<file path="src/rtl/alu_cmd_sequencer.sv">
// Command FIFO plus sequencer that replays host ALU requests as load/persist/reset cycles.
// Optional build macro ALU_SEQ_STATS_EN enables the issue_count statistics counter.
module alu_cmd_sequencer #(
  parameter int DATA_W      = 8,
  parameter int OP_W        = 7,
  parameter int FIFO_DEPTH  = 4,
  parameter int EXEC_CYCLES = 2
) (
  input  logic              clk,
  input  logic              rst,
  input  logic              cmd_valid,
  output logic              cmd_ready,
  input  logic              cmd_clear,
  input  logic [2:0]        cmd_op,
  input  logic [DATA_W-1:0] cmd_a,
  input  logic [DATA_W-1:0] cmd_b,
  output logic [DATA_W-1:0] num1,
  output logic [DATA_W-1:0] num2,
  output logic [2:0]        in_sel,
  output logic [OP_W-1:0]   out_sel,
  output logic              on,
  output logic              busy,
  output logic              err_bad_op,
  output logic [7:0]        issue_count
);

  localparam int AW    = $clog2(FIFO_DEPTH);
  localparam int ENT_W = 2*DATA_W + 4;
  localparam int CNT_W = $clog2(EXEC_CYCLES + 1);

  typedef enum logic [1:0] {S_IDLE, S_LOAD, S_EXEC, S_CLEAR} state_t;

  logic [ENT_W-1:0]  r_mem [FIFO_DEPTH];
  logic [AW:0]       r_wr_ptr, r_rd_ptr;
  state_t            r_state;
  logic [CNT_W-1:0]  r_cnt;
  logic [DATA_W-1:0] r_num1, r_num2;
  logic [2:0]        r_in_sel;
  logic [OP_W-1:0]   r_out_sel;
  logic              r_on, r_err;

  logic [AW:0]       w_count;
  logic              w_bad_op, w_accept, w_push, w_pop_slot, w_pop;
  logic [ENT_W-1:0]  w_head;
  logic              w_head_clr;
  logic [2:0]        w_head_op;
  logic [DATA_W-1:0] w_head_a, w_head_b;

  assign w_count    = r_wr_ptr - r_rd_ptr;
  assign cmd_ready  = (w_count != (AW+1)'(FIFO_DEPTH));
  assign w_bad_op   = !cmd_clear && ({1'b0, cmd_op} >= 4'(OP_W));
  assign w_accept   = cmd_valid && cmd_ready;
  assign w_push     = w_accept && !w_bad_op;

  assign w_head     = r_mem[r_rd_ptr[AW-1:0]];
  assign w_head_clr = w_head[ENT_W-1];
  assign w_head_op  = w_head[2*DATA_W +: 3];
  assign w_head_a   = w_head[DATA_W +: DATA_W];
  assign w_head_b   = w_head[0 +: DATA_W];

  // Pop when idle, or on the final cycle of a sequence so the next one starts without a bubble.
  assign w_pop_slot = (r_state == S_IDLE) || (r_state == S_CLEAR) ||
                      ((r_state == S_EXEC) && (r_cnt == CNT_W'(1)));
  assign w_pop      = w_pop_slot && (w_count != '0);

  assign busy       = (r_state != S_IDLE) || (w_count != '0);

  always_ff @(posedge clk) begin
    if (w_push) r_mem[r_wr_ptr[AW-1:0]] <= {cmd_clear, cmd_op, cmd_a, cmd_b};
  end

  always_ff @(posedge clk or negedge rst) begin
    if (!rst) begin
      r_wr_ptr <= '0;
      r_rd_ptr <= '0;
    end else begin
      if (w_push) r_wr_ptr <= r_wr_ptr + 1'b1;
      if (w_pop)  r_rd_ptr <= r_rd_ptr + 1'b1;
    end
  end

  always_ff @(posedge clk or negedge rst) begin
    if (!rst) begin
      r_state   <= S_IDLE;
      r_cnt     <= '0;
      r_num1    <= '0;
      r_num2    <= '0;
      r_in_sel  <= 3'b000;
      r_out_sel <= '0;
      r_on      <= 1'b0;
      r_err     <= 1'b0;
    end else begin
      r_on <= 1'b1;
      if (w_accept && w_bad_op) r_err <= 1'b1;
      if (w_pop) begin
        if (w_head_clr) begin
          r_state   <= S_CLEAR;
          r_in_sel  <= 3'b001;
          r_out_sel <= '0;
          r_num1    <= '0;
          r_num2    <= '0;
        end else begin
          r_state   <= S_LOAD;
          r_in_sel  <= 3'b010;
          r_out_sel <= OP_W'(1) << w_head_op;
          r_num1    <= w_head_a;
          r_num2    <= w_head_b;
        end
      end else begin
        case (r_state)
          S_LOAD: begin
            r_state  <= S_EXEC;
            r_in_sel <= 3'b100;
            r_cnt    <= CNT_W'(EXEC_CYCLES);
          end
          S_EXEC: begin
            if (r_cnt != CNT_W'(1)) begin
              r_cnt <= r_cnt - CNT_W'(1);
            end else begin
              r_state   <= S_IDLE;
              r_in_sel  <= 3'b000;
              r_out_sel <= '0;
            end
          end
          default: begin
            r_state   <= S_IDLE;
            r_in_sel  <= 3'b000;
            r_out_sel <= '0;
          end
        endcase
      end
    end
  end

  assign num1       = r_num1;
  assign num2       = r_num2;
  assign in_sel     = r_in_sel;
  assign out_sel    = r_out_sel;
  assign on         = r_on;
  assign err_bad_op = r_err;

`ifdef ALU_SEQ_STATS_EN
  logic [7:0] r_issue;
  // Every pop enters LOAD or CLEAR, so pops are exactly the issued commands.
  always_ff @(posedge clk or negedge rst) begin
    if (!rst) r_issue <= 8'd0;
    else if (w_pop) r_issue <= r_issue + 8'd1;
  end
  assign issue_count = r_issue;
`else
  assign issue_count = 8'd0;
`endif

endmodule

</file>
<file path="config.mk">
export PLATFORM = asap7
export DESIGN_NAME = alu_cmd_sequencer
export DESIGN_NICKNAME = d
export VERILOG_FILES = /design/src/rtl/alu_cmd_sequencer.sv
export SDC_FILE = /design/constraint.sdc
export NUM_CORES = 1
export LEC_CHECK = 0
export BUFFER_PORTS_ARGS = -buffer_cell BUFx2_ASAP7_75t_R
export CAP_MARGIN = 20
export CORE_ASPECT_RATIO = 0.9
export CORE_MARGIN = 2.5
export CORE_UTILIZATION = 40
export CORNER = BC
export DETAILED_ROUTE_END_ITERATION = 10
export PLACE_DENSITY = 0.61
export SYNTH_ARGS = -nofsm -noshare
export SYNTH_HDL_FRONTEND = slang
export SYNTH_SLANG_ARGS = --single-unit
</file>
<file path="constraint.sdc">
# times in ps, capacitances in fF
create_clock -name clk -period 235 [get_ports clk]
set_input_delay 47 -clock clk [delete_from_list [all_inputs] [get_ports clk]]
set_output_delay 47 -clock clk [all_outputs]
set_load 0.5 [all_outputs]
</file>
# == Word-level counts from Yosys, hierarchy flattened ==
# Memories as Yosys holds them, arrays and structs flattened.
# Index checks and enable logic that the tools add are counted.
# totals
register_bits,38
latchBits,0
ramBits,80
rom_bits,0
inputBits,23
output_inout_bits,38
wordCells,62
mem_count,1
# memory_table
memory,words,width,read_ports,rd_clocked_by_memory_dff,wr,line,rtl
r_mem,4,20,1,0,1,33,logic [ENT_W-1:0] r_mem [FIFO_DEPTH];
# op_classes
add_sub_neg,4
mul,0
n_div,0
magnitude_cmp,1
eq_ne,9
shift,1
mux,18
bitwise,1
n_reduce_logical,17
# op_table
cell,count
$mux 7,3
$mux 8,2
$pmux 7 s2,1
$mux 2,5
$pmux 2 s2,2
$shl 1x3->7 const A,1
$add 3x1->3 const B,2
$logic_and 1x1->1,6
$mux 3,2
$ne 3x3->1 const B,2
$pmux 3 s2,1
$eq 2x1->1 const B,2
$eq 2x2->1 const B,2
$ne 2x1->1 const B,2
$reduce_bool 2->1,2
$ge 3x3->1 const B,1
$logic_or 1x1->1,3
$reduce_and 3->1,1
$reduce_bool 3->1,1
$sub 3x3->3,1
$logic_not 1->1,2
$logic_not 2->1,1
$mux 1,2
$ne 2x2->1 const B,1
3 further kinds,3

# == Depth between registers and ports, before layout ==
# Gate-level depths: netlist of the first run.
# logic_depth
word_depth,6
ltp_mapped,7
ltp_nobuf,4

# == Worst setup path after synthesis of the first run ==
# No wires, ideal clock.
# synth_timing
path_kind,reg2reg
startpoint,register r_rd_ptr[1]
endpoint,register r_rd_ptr[2]
setup_time_ps,14.7
t_arrival_ps,183.6
t_required_ps,220.3
setup_slack_ps,36.8
path_stages_with_launch,6
n_path_buf,3
synth_period_minus_slack_ps,198.2
cell_sequence,DFFASRHQNx1 > BUFx2 > BUFx3 > BUFx2 > OR5x1 > XOR2x2
# synth_via
elab_chain_len,3
word_cells_on_any_way,4
classes_between,2 x add/sub; 2 x reduce/logical
# synth_rtl
element,line,rtl
start: declaration,34,"logic [AW:0] r_wr_ptr, r_rd_ptr;"
start signal: assignment,78,if (w_pop) r_rd_ptr <= r_rd_ptr + 1'b1;
$sub 3x3->3,49,assign w_count = r_wr_ptr - r_rd_ptr;
$reduce_bool 3->1,64,assign w_pop = w_pop_slot && (w_count != '0);
$logic_and 1x1->1,64,
# Parallel ways exist; a longest one is shown, timed or not.
# A chain may end at the register's enable or synchronous reset.

# == Worst setup path after layout of the first run ==
# layout_timing
startpoint,register r_rd_ptr[0]
endpoint,output port busy
# layout_via
elab_chain_len,3
# layout_rtl
element,line,rtl
$sub 3x3->3,49,
$reduce_bool 3->1,66,assign busy = (r_state != S_IDLE) || (w_count != '0);
$logic_or 1x1->1,66,
end: declaration,22,"output logic busy,"
# Every way passes these cells.

==> results.json, run 1 <==
{
  "crit_arrival_ps": 186,
  "grt_util_all_layers_pct": 5.70,
  "worstSetupEndpointType": "primary output",
  "ys_seq_area_share_pct": 44.5,
  "utilization_pct": 47.0,
  "synth_cells": 630,
  "worst_pin_slew_ps": 129,
  "period_needed_ps": 233,
  "fin_ws_ps": 1.99,
  "max_cap_viol_count": 0,
  "holdBufCountCts": 0,
  "drc": 0,
  "syn_avg_cell_area_um2": 0.134,
  "synth_top_area_share_pct": 27.5,
  "ys_ff_latch": 118,
  "synth_compound_area_share_pct": 23.2,
  "use_m3_pct": 10.5,
  "powerDensity_mw_per_mm2": 50600,
  "synth_area_um2": 84.7,
  "wire_per_inst_um": 2.14,
  "syn_to_final_growth_pct": 14.5,
  "critPathTopFamily": "flip-flops",
  "clkTransAtPathRegs_ps": 11,
  "max_stage_delay_ps": 47,
  "drv_slew": 0,
  "fin_crit_sh_pct": 99.2,
  "layout-drive-gt1-share_pct": 29.6,
  "synthTopCellsByArea": "DFFHQNx1, DFFASRHQNx1, INVx1",
  "peakVddDrop_uv": 13300,
  "dpl_cell_area_um2": 90.3,
  "grt_max_degree": 59,
  "grt_pass1_vias": 5304,
  "synth_cell_type_count": 37,
  "cts_max_path_buffers": 2,
  "overflow": 0,
  "crit_path_top_delay_cell": "DFFASRHQNx1",
  "synth-simple-area-share_pct": 18.3,
  "post-synth-top-count-cell": "INVx1",
  "fillCellCount": 1044,
  "dieArea_um2": 383,
  "ys.flop_type": "DFFHQNx1",
  "dr_total_vias": 5748,
  "clock-sinks": 118,
  "slew_headroom_pct": 59.6,
  "path_cells": "XOR2x1 > NOR3x1 > AND3x1 > INVx1 > BUFx3",
  "yosys.area.top_type": "DFFHQNx1",
  "gp_congestion": 0.533,
  "start_util_pct": 41.1,
  "ys.warnings.count": 1,
  "leakagePower_nw": 52.7,
  "viasPerCell": 6.89,
  "io-pin-count": 61,
  "min_path_type": "primary input to asynchronous set/reset pin",
  "fin_nets": 744,
  "synthArstFlopShare_pct": 32.2,
  "synthXorXnorAreaFrac_pct": 1.72,
  "cts_tree": "done",
  "numPortBuffers": 52,
  "grt_use_m4_pct": 2.58,
  "diodes": 0,
  "critPathRequiredTime_ps": 188,
  "rsz0062_at_grt": "yes",
  "insertion_delay_ps": 62,
  "cts_made_buffers": 17,
  "setup.worst_path.class": "register to primary output",
  "die_y_um": 18.8,
  "routed_wirelength_mm": 1.78,
  "place_ws_ps": 6.66,
  "hold_viol": 0,
  "status": "finished, final reports clean",
  "ant_nets": 0,
  "synth.top_cells.by_count": "INVx1, DFFHQNx1, AO21x1",
  "synth_comb_area_leader": "compound AO/OA/AOI/OAI gates",
  "dp.cells": 794,
  "grt_pass1_wl_mm": 2.77,
  "skew_ps": 3.77,
  "crit_path_max_fanout": 2,
  "cts-root-buf": "BUFx4",
  "cp-start-kind": "register",
  "synth_adder_area_share_pct": 0,
  "whs_ps": 4.58,
  "finalSetupViolCount": 0,
  "hpwl_mm": 1.24,
  "core_um2": 206,
  "gr-usage-m2_pct": 13.3,
  "die_w_um": 20.3,
  "fmax_ghz": 4.29,
  "num_rows": 50,
  "globalRoute.busiestLayer": "M2",
  "stdcell_area_um2": 97.0,
  "stdcell_count": 834,
  "h-tree-depth": 4,
  "critPathBufInv": 2,
  "dr.pass1.iters": 3,
  "drtIter0Drc": 167
}
==> cell families (layout without fill, tap and decap cells) <==
family	after synthesis	count (layout)
other	2	47
DFF	118	118
xor gates and xnor gates	9	9
buffers and inverters	168	227
AOI/OAI and AO/OA	169	169
and+or+nand+nor	164	164
==> metrics by stage <==
step | TNS, ps | total power [mW]
after floorplan | 0 | 3.68
after global placement | 0 | 3.86
after detailed placement | 0 | 3.89
after CTS | 0 | 4.91
after global routing | -9.51 | 5.07
final | 0 | 4.91
==> layer usage <==
layer,wire (µm),vias to the layer above
M1,-,2256
M2,752,3145
M3,801,302
M4,174,45
M5,53,0
M6,0,0
M7,0,-
==> report_power, final <==
part	switching, mW	internal [mW]
clock network	0.366	0.612
registers	0.203	1.35
logic	1.25	1.12
==> worst paths after layout <==
check	from	end	slack (ps)	depth (start not counted)
worst max-delay path	r_rd_ptr[0]	busy	2	5
worst min register to register	r_mem[1][18]	r_mem[1][18]	36	1
worst max register to register	r_rd_ptr[1]	num2[2]	10	7
worst min-delay path	rst	on	5	1
min in group clk	cmd_a[4]	r_mem[1][12]	8	3
max in group asynchronous	rst	num2[7]	199	1
==> registers in the layout (all words and copies together) (netlist names) <==
name        flops
err_bad_op      1
in_sel          3
num1            8
num2            8
on              1
out_sel         7
r_cnt           2
r_mem          80
r_rd_ptr        3
r_state         2
r_wr_ptr        3
==> worst reg2reg max path, stage delays in order (launching register included) <==
cell         delay, ps
DFFASRHQNx1         46
BUFx3               18
BUFx6f              17
INVx2               27
AOI211x1            18
OR5x1               34
BUFx3               26
OAI22x1             23
==> placed cells by master (no fill, tap or decap), types with 5 or more instances in the layout <==
master | synthesis | layout
INVx1 | 114 | 113
DFFHQNx1 | 80 | 80
AO21x1 | 52 | 52
BUFx2 | 35 | 50
AND3x1 | 46 | 46
TIEHIx1 | 1 | 39
NAND2x1 | 38 | 38
AND4x1 | 38 | 38
OA211x2 | 38 | 38
DFFASRHQNx1 | 38 | 38
AO21x2 | 32 | 32
BUFx3 | 5 | 24
NOR2x1 | 19 | 19
OAI22x1 | 16 | 16
BUFx10 | 0 | 16
AND2x2 | 12 | 12
TIELOx1 | 1 | 8
AOI21x1 | 7 | 7
AO211x2 | 7 | 7
AO32x1 | 7 | 7
BUFx6f | 9 | 6
AOI211x1 | 5 | 5
INVx5 | 0 | 5
INVx3 | 0 | 5
==> layout make-up <==
cell class	count	area, µm²	share of cell area (%)
well taps	100	2.92	3.01
clock buffers	21	4.80	4.94
inverters	115	5.06	5.21
clock inverters	11	1.20	1.23
multi-input cells	342	36.7	37.8
flip-flops and latches	118	37.7	38.9
repair buffers	80	6.62	6.82
tie cells	47	2.06	2.12
==> what timing repair did <==
item | in CTS | in global routing
pin swaps | 3 | 3
endpoints found under the setup margin | 1 | 25
setup buffers | 8 | 0
resized for setup | 0 | 3
No activity file was read; power rests on OpenSTA's default activity.
==> run 2, diff against run 1 <==
- CORE_UTILIZATION: 40 -> 49
- PLACE_DENSITY: 0.61 -> 0.72
==> run 2 against run 1 <==
Utilization is 11 points higher. Sequential share of layout area rose by 0.076 points. Count of clock-buffer cells in the layout is 6 higher. Clock power shrank 2%. Fmax is 0.51% higher. Register-to-register slack about the same. Sequential power barely moved.
==> results.json, run 2 (same netlist as run 1, synthesis figures left out) <==
{
  "largest_reg_flops": 80,
  "dr_total_vias": 5794,
  "diodes": 0,
  "crit_path_max_fanout": 2,
  "hpwl_mm": 1.21,
  "skew_ps": 3.72,
  "wire_per_inst_um": 2.06,
  "grt_util_all_layers_pct": 6.31,
  "period_needed_ps": 232,
  "cp-start-kind": "register",
  "status": "finished, final reports clean",
  "cts_made_buffers": 17,
  "grt_max_degree": 57,
  "worstSetupEndpointType": "primary output",
  "seqCellArea_um2": 37.7,
  "worstReg2RegStart": "r_wr_ptr[1]",
  "cts-root-buf": "BUFx4",
  "drtIter0Drc": 177,
  "routed_wirelength_mm": 1.71,
  "drc": 0,
  "dpl_cell_area_um2": 90.2,
  "die_y_um": 17.5,
  "gp_congestion": 0.534,
  "crit_arrival_ps": 185,
  "holdBufCountCts": 0,
  "r2r_slack_ps": 10,
  "powerDensity_mw_per_mm2": 50700,
  "drv_slew": 0,
  "grt_pass1_vias": 5220,
  "io-pin-count": 61,
  "r2r_end": "r_mem[2][19]",
  "num_rows": 45,
  "h-tree-depth": 4,
  "syn_to_final_growth_pct": 14.3,
  "ant_nets": 0,
  "hold_viol": 0,
  "dr.pass1.iters": 4,
  "dieArea_um2": 330,
  "tns_ps": 0,
  "numPortBuffers": 52,
  "overflow": 0,
  "fillCellCount": 858,
  "core_um2": 167,
  "viasPerCell": 6.98,
  "peakVddDrop_uv": 14500,
  "slew_headroom_pct": 57.5,
  "cts_tree": "done",
  "leakagePower_nw": 53.0,
  "fmax_ghz": 4.31,
  "max_cap_viol_count": 0,
  "worst_pin_slew_ps": 136,
  "cts_max_path_buffers": 2,
  "insertion_delay_ps": 61,
  "finalSetupViolCount": 0,
  "fin_nets": 750,
  "stdcell_area_um2": 96.8,
  "whs_ps": 2.22,
  "rsz0062_at_grt": "yes",
  "die_w_um": 18.9,
  "clock-sinks": 118,
  "multi_input_area_um2": 36.7,
  "layout-drive-gt1-share_pct": 30.0,
  "mostFrequentLayoutCells": "INVx1, DFFHQNx1, AO21x1",
  "setup.worst_path.class": "register to primary output",
  "critPathRequiredTime_ps": 188,
  "r2r.worst_path.cells": 7,
  "fin_crit_sh_pct": 98.6,
  "min_path_type": "primary input to asynchronous set/reset pin",
  "clkTransAtPathRegs_ps": 12,
  "final_common_cell": "INVx1",
  "grt_pass1_wl_mm": 2.72,
  "start_util_pct": 50.6
}
run 2: changes by cell type in the layout (fill, tap and decap cells not counted), sizes merged:
cell and change:
CKINVDC -1, INV -5, BUF +12
run 2: repair_timing:
item | in CTS | in global routing
setup buffers | 7 | 3
pin swaps | 3 | 3
gates resized for setup | 1 | 5
endpoints found under the hold margin | 0 | 0
setup endpoints to repair | 1 | 20
run 2: area by class of cell:
type                    instances  area share [%]
flip-flops and latches        118            39.0
multi-input cells             342            37.9
repair buffers                 86            7.20
clock buffers                  27            5.54
inverters                     115            5.27
well taps                      90            2.71
tie cells                      47            2.12
clock inverters                 5           0.346
run 2: worst max-delay path by stage:
stage,from,end
2_1_floorplan,r_rd_ptr[1],r_rd_ptr[2]
3_3_place_gp,r_rd_ptr[1],num2[0]
3_5_place_dp,r_rd_ptr[1],out_sel[3]
4_1_cts,r_wr_ptr[1],busy
5_1_grt,r_wr_ptr[1],busy
6_report,r_wr_ptr[0],busy
run 2: metrics by stage:
stage / power, mW / utilization [%] / instances / setup slack (ps)
after floorplan: 3.68 / - / 675 / 36.8
after detailed placement: 3.89 / 53.9 / 788 / 7.37
after global placement: 3.85 / 53.9 / 788 / 10.8
after global routing: 5.07 / 57.9 / 830 / -4.47
final: 4.91 / 57.9 / 830 / 3.19
after CTS: 4.88 / 57.7 / 827 / -1.51
run 2: layer usage:
layer	vias to the layer above	track usage [%]	wire length, µm
M1	2267	-	-
M2	3142	14.7	689
M3	336	11.9	802
M4	49	2.35	167
M5	0	1.81	50
M6	0	0	0
M7	-	0	0
run 2: report_power, final:
group          leakage [nW]  internal, mW  switching, mW  total [mW]
logic                  30.9          1.14           1.25        2.39
registers              16.7          1.36          0.206        1.56
clock network          5.30         0.642          0.321       0.963
run 2: worst max-delay path, stage by stage (launching register included):
cell,delay [ps]
DFFASRHQNx1,47
XOR2x1,25
NOR3x1,14
AND3x1,19
INVx1,6
BUFx3,12
==> run 3, diff against run 2 <==
- MAX_ROUTING_LAYER: default -> M5
==> run 3 against run 2 <==
Highest routed layer unchanged. Cell count decreased by 0.48%. Wire length is 0.35% lower. Worst hold slack better by 1.5 ps. Final area is 1.0% lower. Sequential power is essentially flat. Setup slack worse by 3.2 ps. Critical path depth unchanged. Count of clock-buffer cells in the layout increased by 3. The run now ends with negative setup slack unresolved. Fmax fell by 1.4%.
==> results.json, run 3 (same netlist as run 1, synthesis figures left out) <==
{
  "r2r_slack_ps": 7,
  "grt_pass1_vias": 5172,
  "max_cap_viol_count": 0,
  "fin_crit_sh_pct": 100,
  "wire_per_inst_um": 2.06,
  "viasPerCell": 6.90,
  "critPathTopFamily": "flip-flops",
  "stdcell_area_um2": 95.8,
  "crit_path_max_fanout": 4,
  "worstSetupEndpointType": "primary output",
  "holdBufCountCts": 0,
  "numPortBuffers": 52,
  "cts_tree": "done",
  "h-tree-depth": 4,
  "crit_path_top_delay_cell": "DFFASRHQNx1",
  "dieArea_um2": 330,
  "failed_checks": "negative setup slack",
  "diodes": 0,
  "period_needed_ps": 235,
  "slew_headroom_pct": 59.6,
  "hold_viol": 0,
  "cts_made_buffers": 17,
  "grt_pass1_wl_mm": 2.66,
  "fin_ws_ps": -0.0425,
  "num_rows": 45,
  "ant_nets": 0,
  "tns_ps": -0.0425,
  "crit_arrival_ps": 188,
  "die_w_um": 18.9,
  "dr.pass1.iters": 4,
  "r2r_end": "r_mem[2][19]",
  "skew_ps": 3.93,
  "drv_slew": 0,
  "max_stage_delay_ps": 47,
  "dpl_cell_area_um2": 90.2,
  "finalSetupViolCount": 1,
  "cp.depth": 5,
  "cts_max_path_buffers": 2,
  "place_ws_ps": 4.60,
  "grt_max_degree": 57,
  "powerDensity_mw_per_mm2": 49900,
  "die_y_um": 17.5,
  "start_util_pct": 50.6,
  "peakVddDrop_uv": 13400,
  "hpwl_mm": 1.21,
  "min_path_type": "primary input to asynchronous set/reset pin",
  "utilization_pct": 57.3,
  "clkTransAtPathRegs_ps": 10,
  "io-pin-count": 61,
  "fmax_ghz": 4.25,
  "final_common_cell": "INVx1",
  "core_um2": 167,
  "fin_nets": 746,
  "path_cells": "XOR2x2 > NOR3x1 > AND3x1 > INVx1 > BUFx3",
  "cts-root-buf": "BUFx4",
  "fillCellCount": 869,
  "drc": 0,
  "leakagePower_nw": 51.9,
  "largest_reg_flops": 80,
  "grt_util_all_layers_pct": 8.10,
  "cp-start-kind": "register",
  "worst_pin_slew_ps": 129,
  "overflow": 0,
  "critPathBufInv": 2,
  "clock-sinks": 118,
  "status": "finished, violations left",
  "routed_wirelength_mm": 1.70,
  "whs_ps": 3.72,
  "layout-drive-gt1-share_pct": 29.6,
  "mostFrequentLayoutCells": "INVx1, DFFHQNx1, BUFx2",
  "rsz0062_at_grt": "yes",
  "setup.worst_path.class": "register to primary output",
  "critPathRequiredTime_ps": 188,
  "r2r.worst_path.cells": 6,
  "dr_total_vias": 5702,
  "insertion_delay_ps": 62,
  "worstReg2RegStart": "r_wr_ptr[1]",
  "gp_congestion": 0.587,
  "drtIter0Drc": 157,
  "syn_to_final_growth_pct": 13.1
}
run 3: worst max path at each step:
stage,startpoint,endpoint,slack [ps]
finish,r_rd_ptr[1],busy,-0.04
global route,r_rd_ptr[1],busy,-9
floorplan,r_rd_ptr[1],r_rd_ptr[2],37
CTS,r_rd_ptr[1],busy,-0.4
detailed placement,r_rd_ptr[1],out_sel[3],5
global placement,r_rd_ptr[1],num2[0],11
run 3: worst register-to-register path, stage delays in order (launching register included):
cell and delay [ps]:
DFFASRHQNx1 45, XOR2x2 29, BUFx3 16, OA31x2 28, BUFx6f 33, NAND3x2 37, AO21x2 30
run 3: report_power, final:
group	internal [mW]	switching, mW	total (mW)
clock network	0.562	0.304	0.866
registers	1.36	0.205	1.56
logic	1.11	1.24	2.36
total	3.03	1.75	4.79
run 3: layout make-up:
type                    instances  area, µm²  area share [%]
tie cells                      47       2.06            2.14
well taps                      90       2.62            2.74
inverters                     115       5.07            5.29
flip-flops and latches        118       37.7            39.4
clock inverters                 2      0.117           0.122
multi-input cells             342       36.7            38.2
clock buffers                  30       4.97            5.19
repair buffers                 82       6.62            6.91
run 3: through the flow:
| stage | power (mW) | cells |
|---|---|---|
| 2_1_floorplan | 3.68 | 675 |
| 3_3_place_gp | 3.85 | 788 |
| 3_5_place_dp | 3.89 | 788 |
| 4_1_cts | 4.76 | 823 |
| 5_1_grt | 4.95 | 826 |
| 6_report | 4.79 | 826 |
run 3: metal layers:
layer	part of all wire, %	wire [µm]	global-route usage (%)	vias to the layer above
M7	0	0	-	-
M6	0	0	-	0
M5	2.6	44	1.62	0
M4	9.3	159	2.57	44
M3	47	795	11.5	299
M2	41	703	14.6	3100
M1	-	-	-	2259
run 3: repair_timing:
item | 4_1_cts | 5_1_grt
pin swaps | 2 | 3
endpoints found under the setup margin | 1 | 22
endpoints found under the hold margin | 0 | 0
setup buffers | 3 | 3
resized for setup | 1 | 3
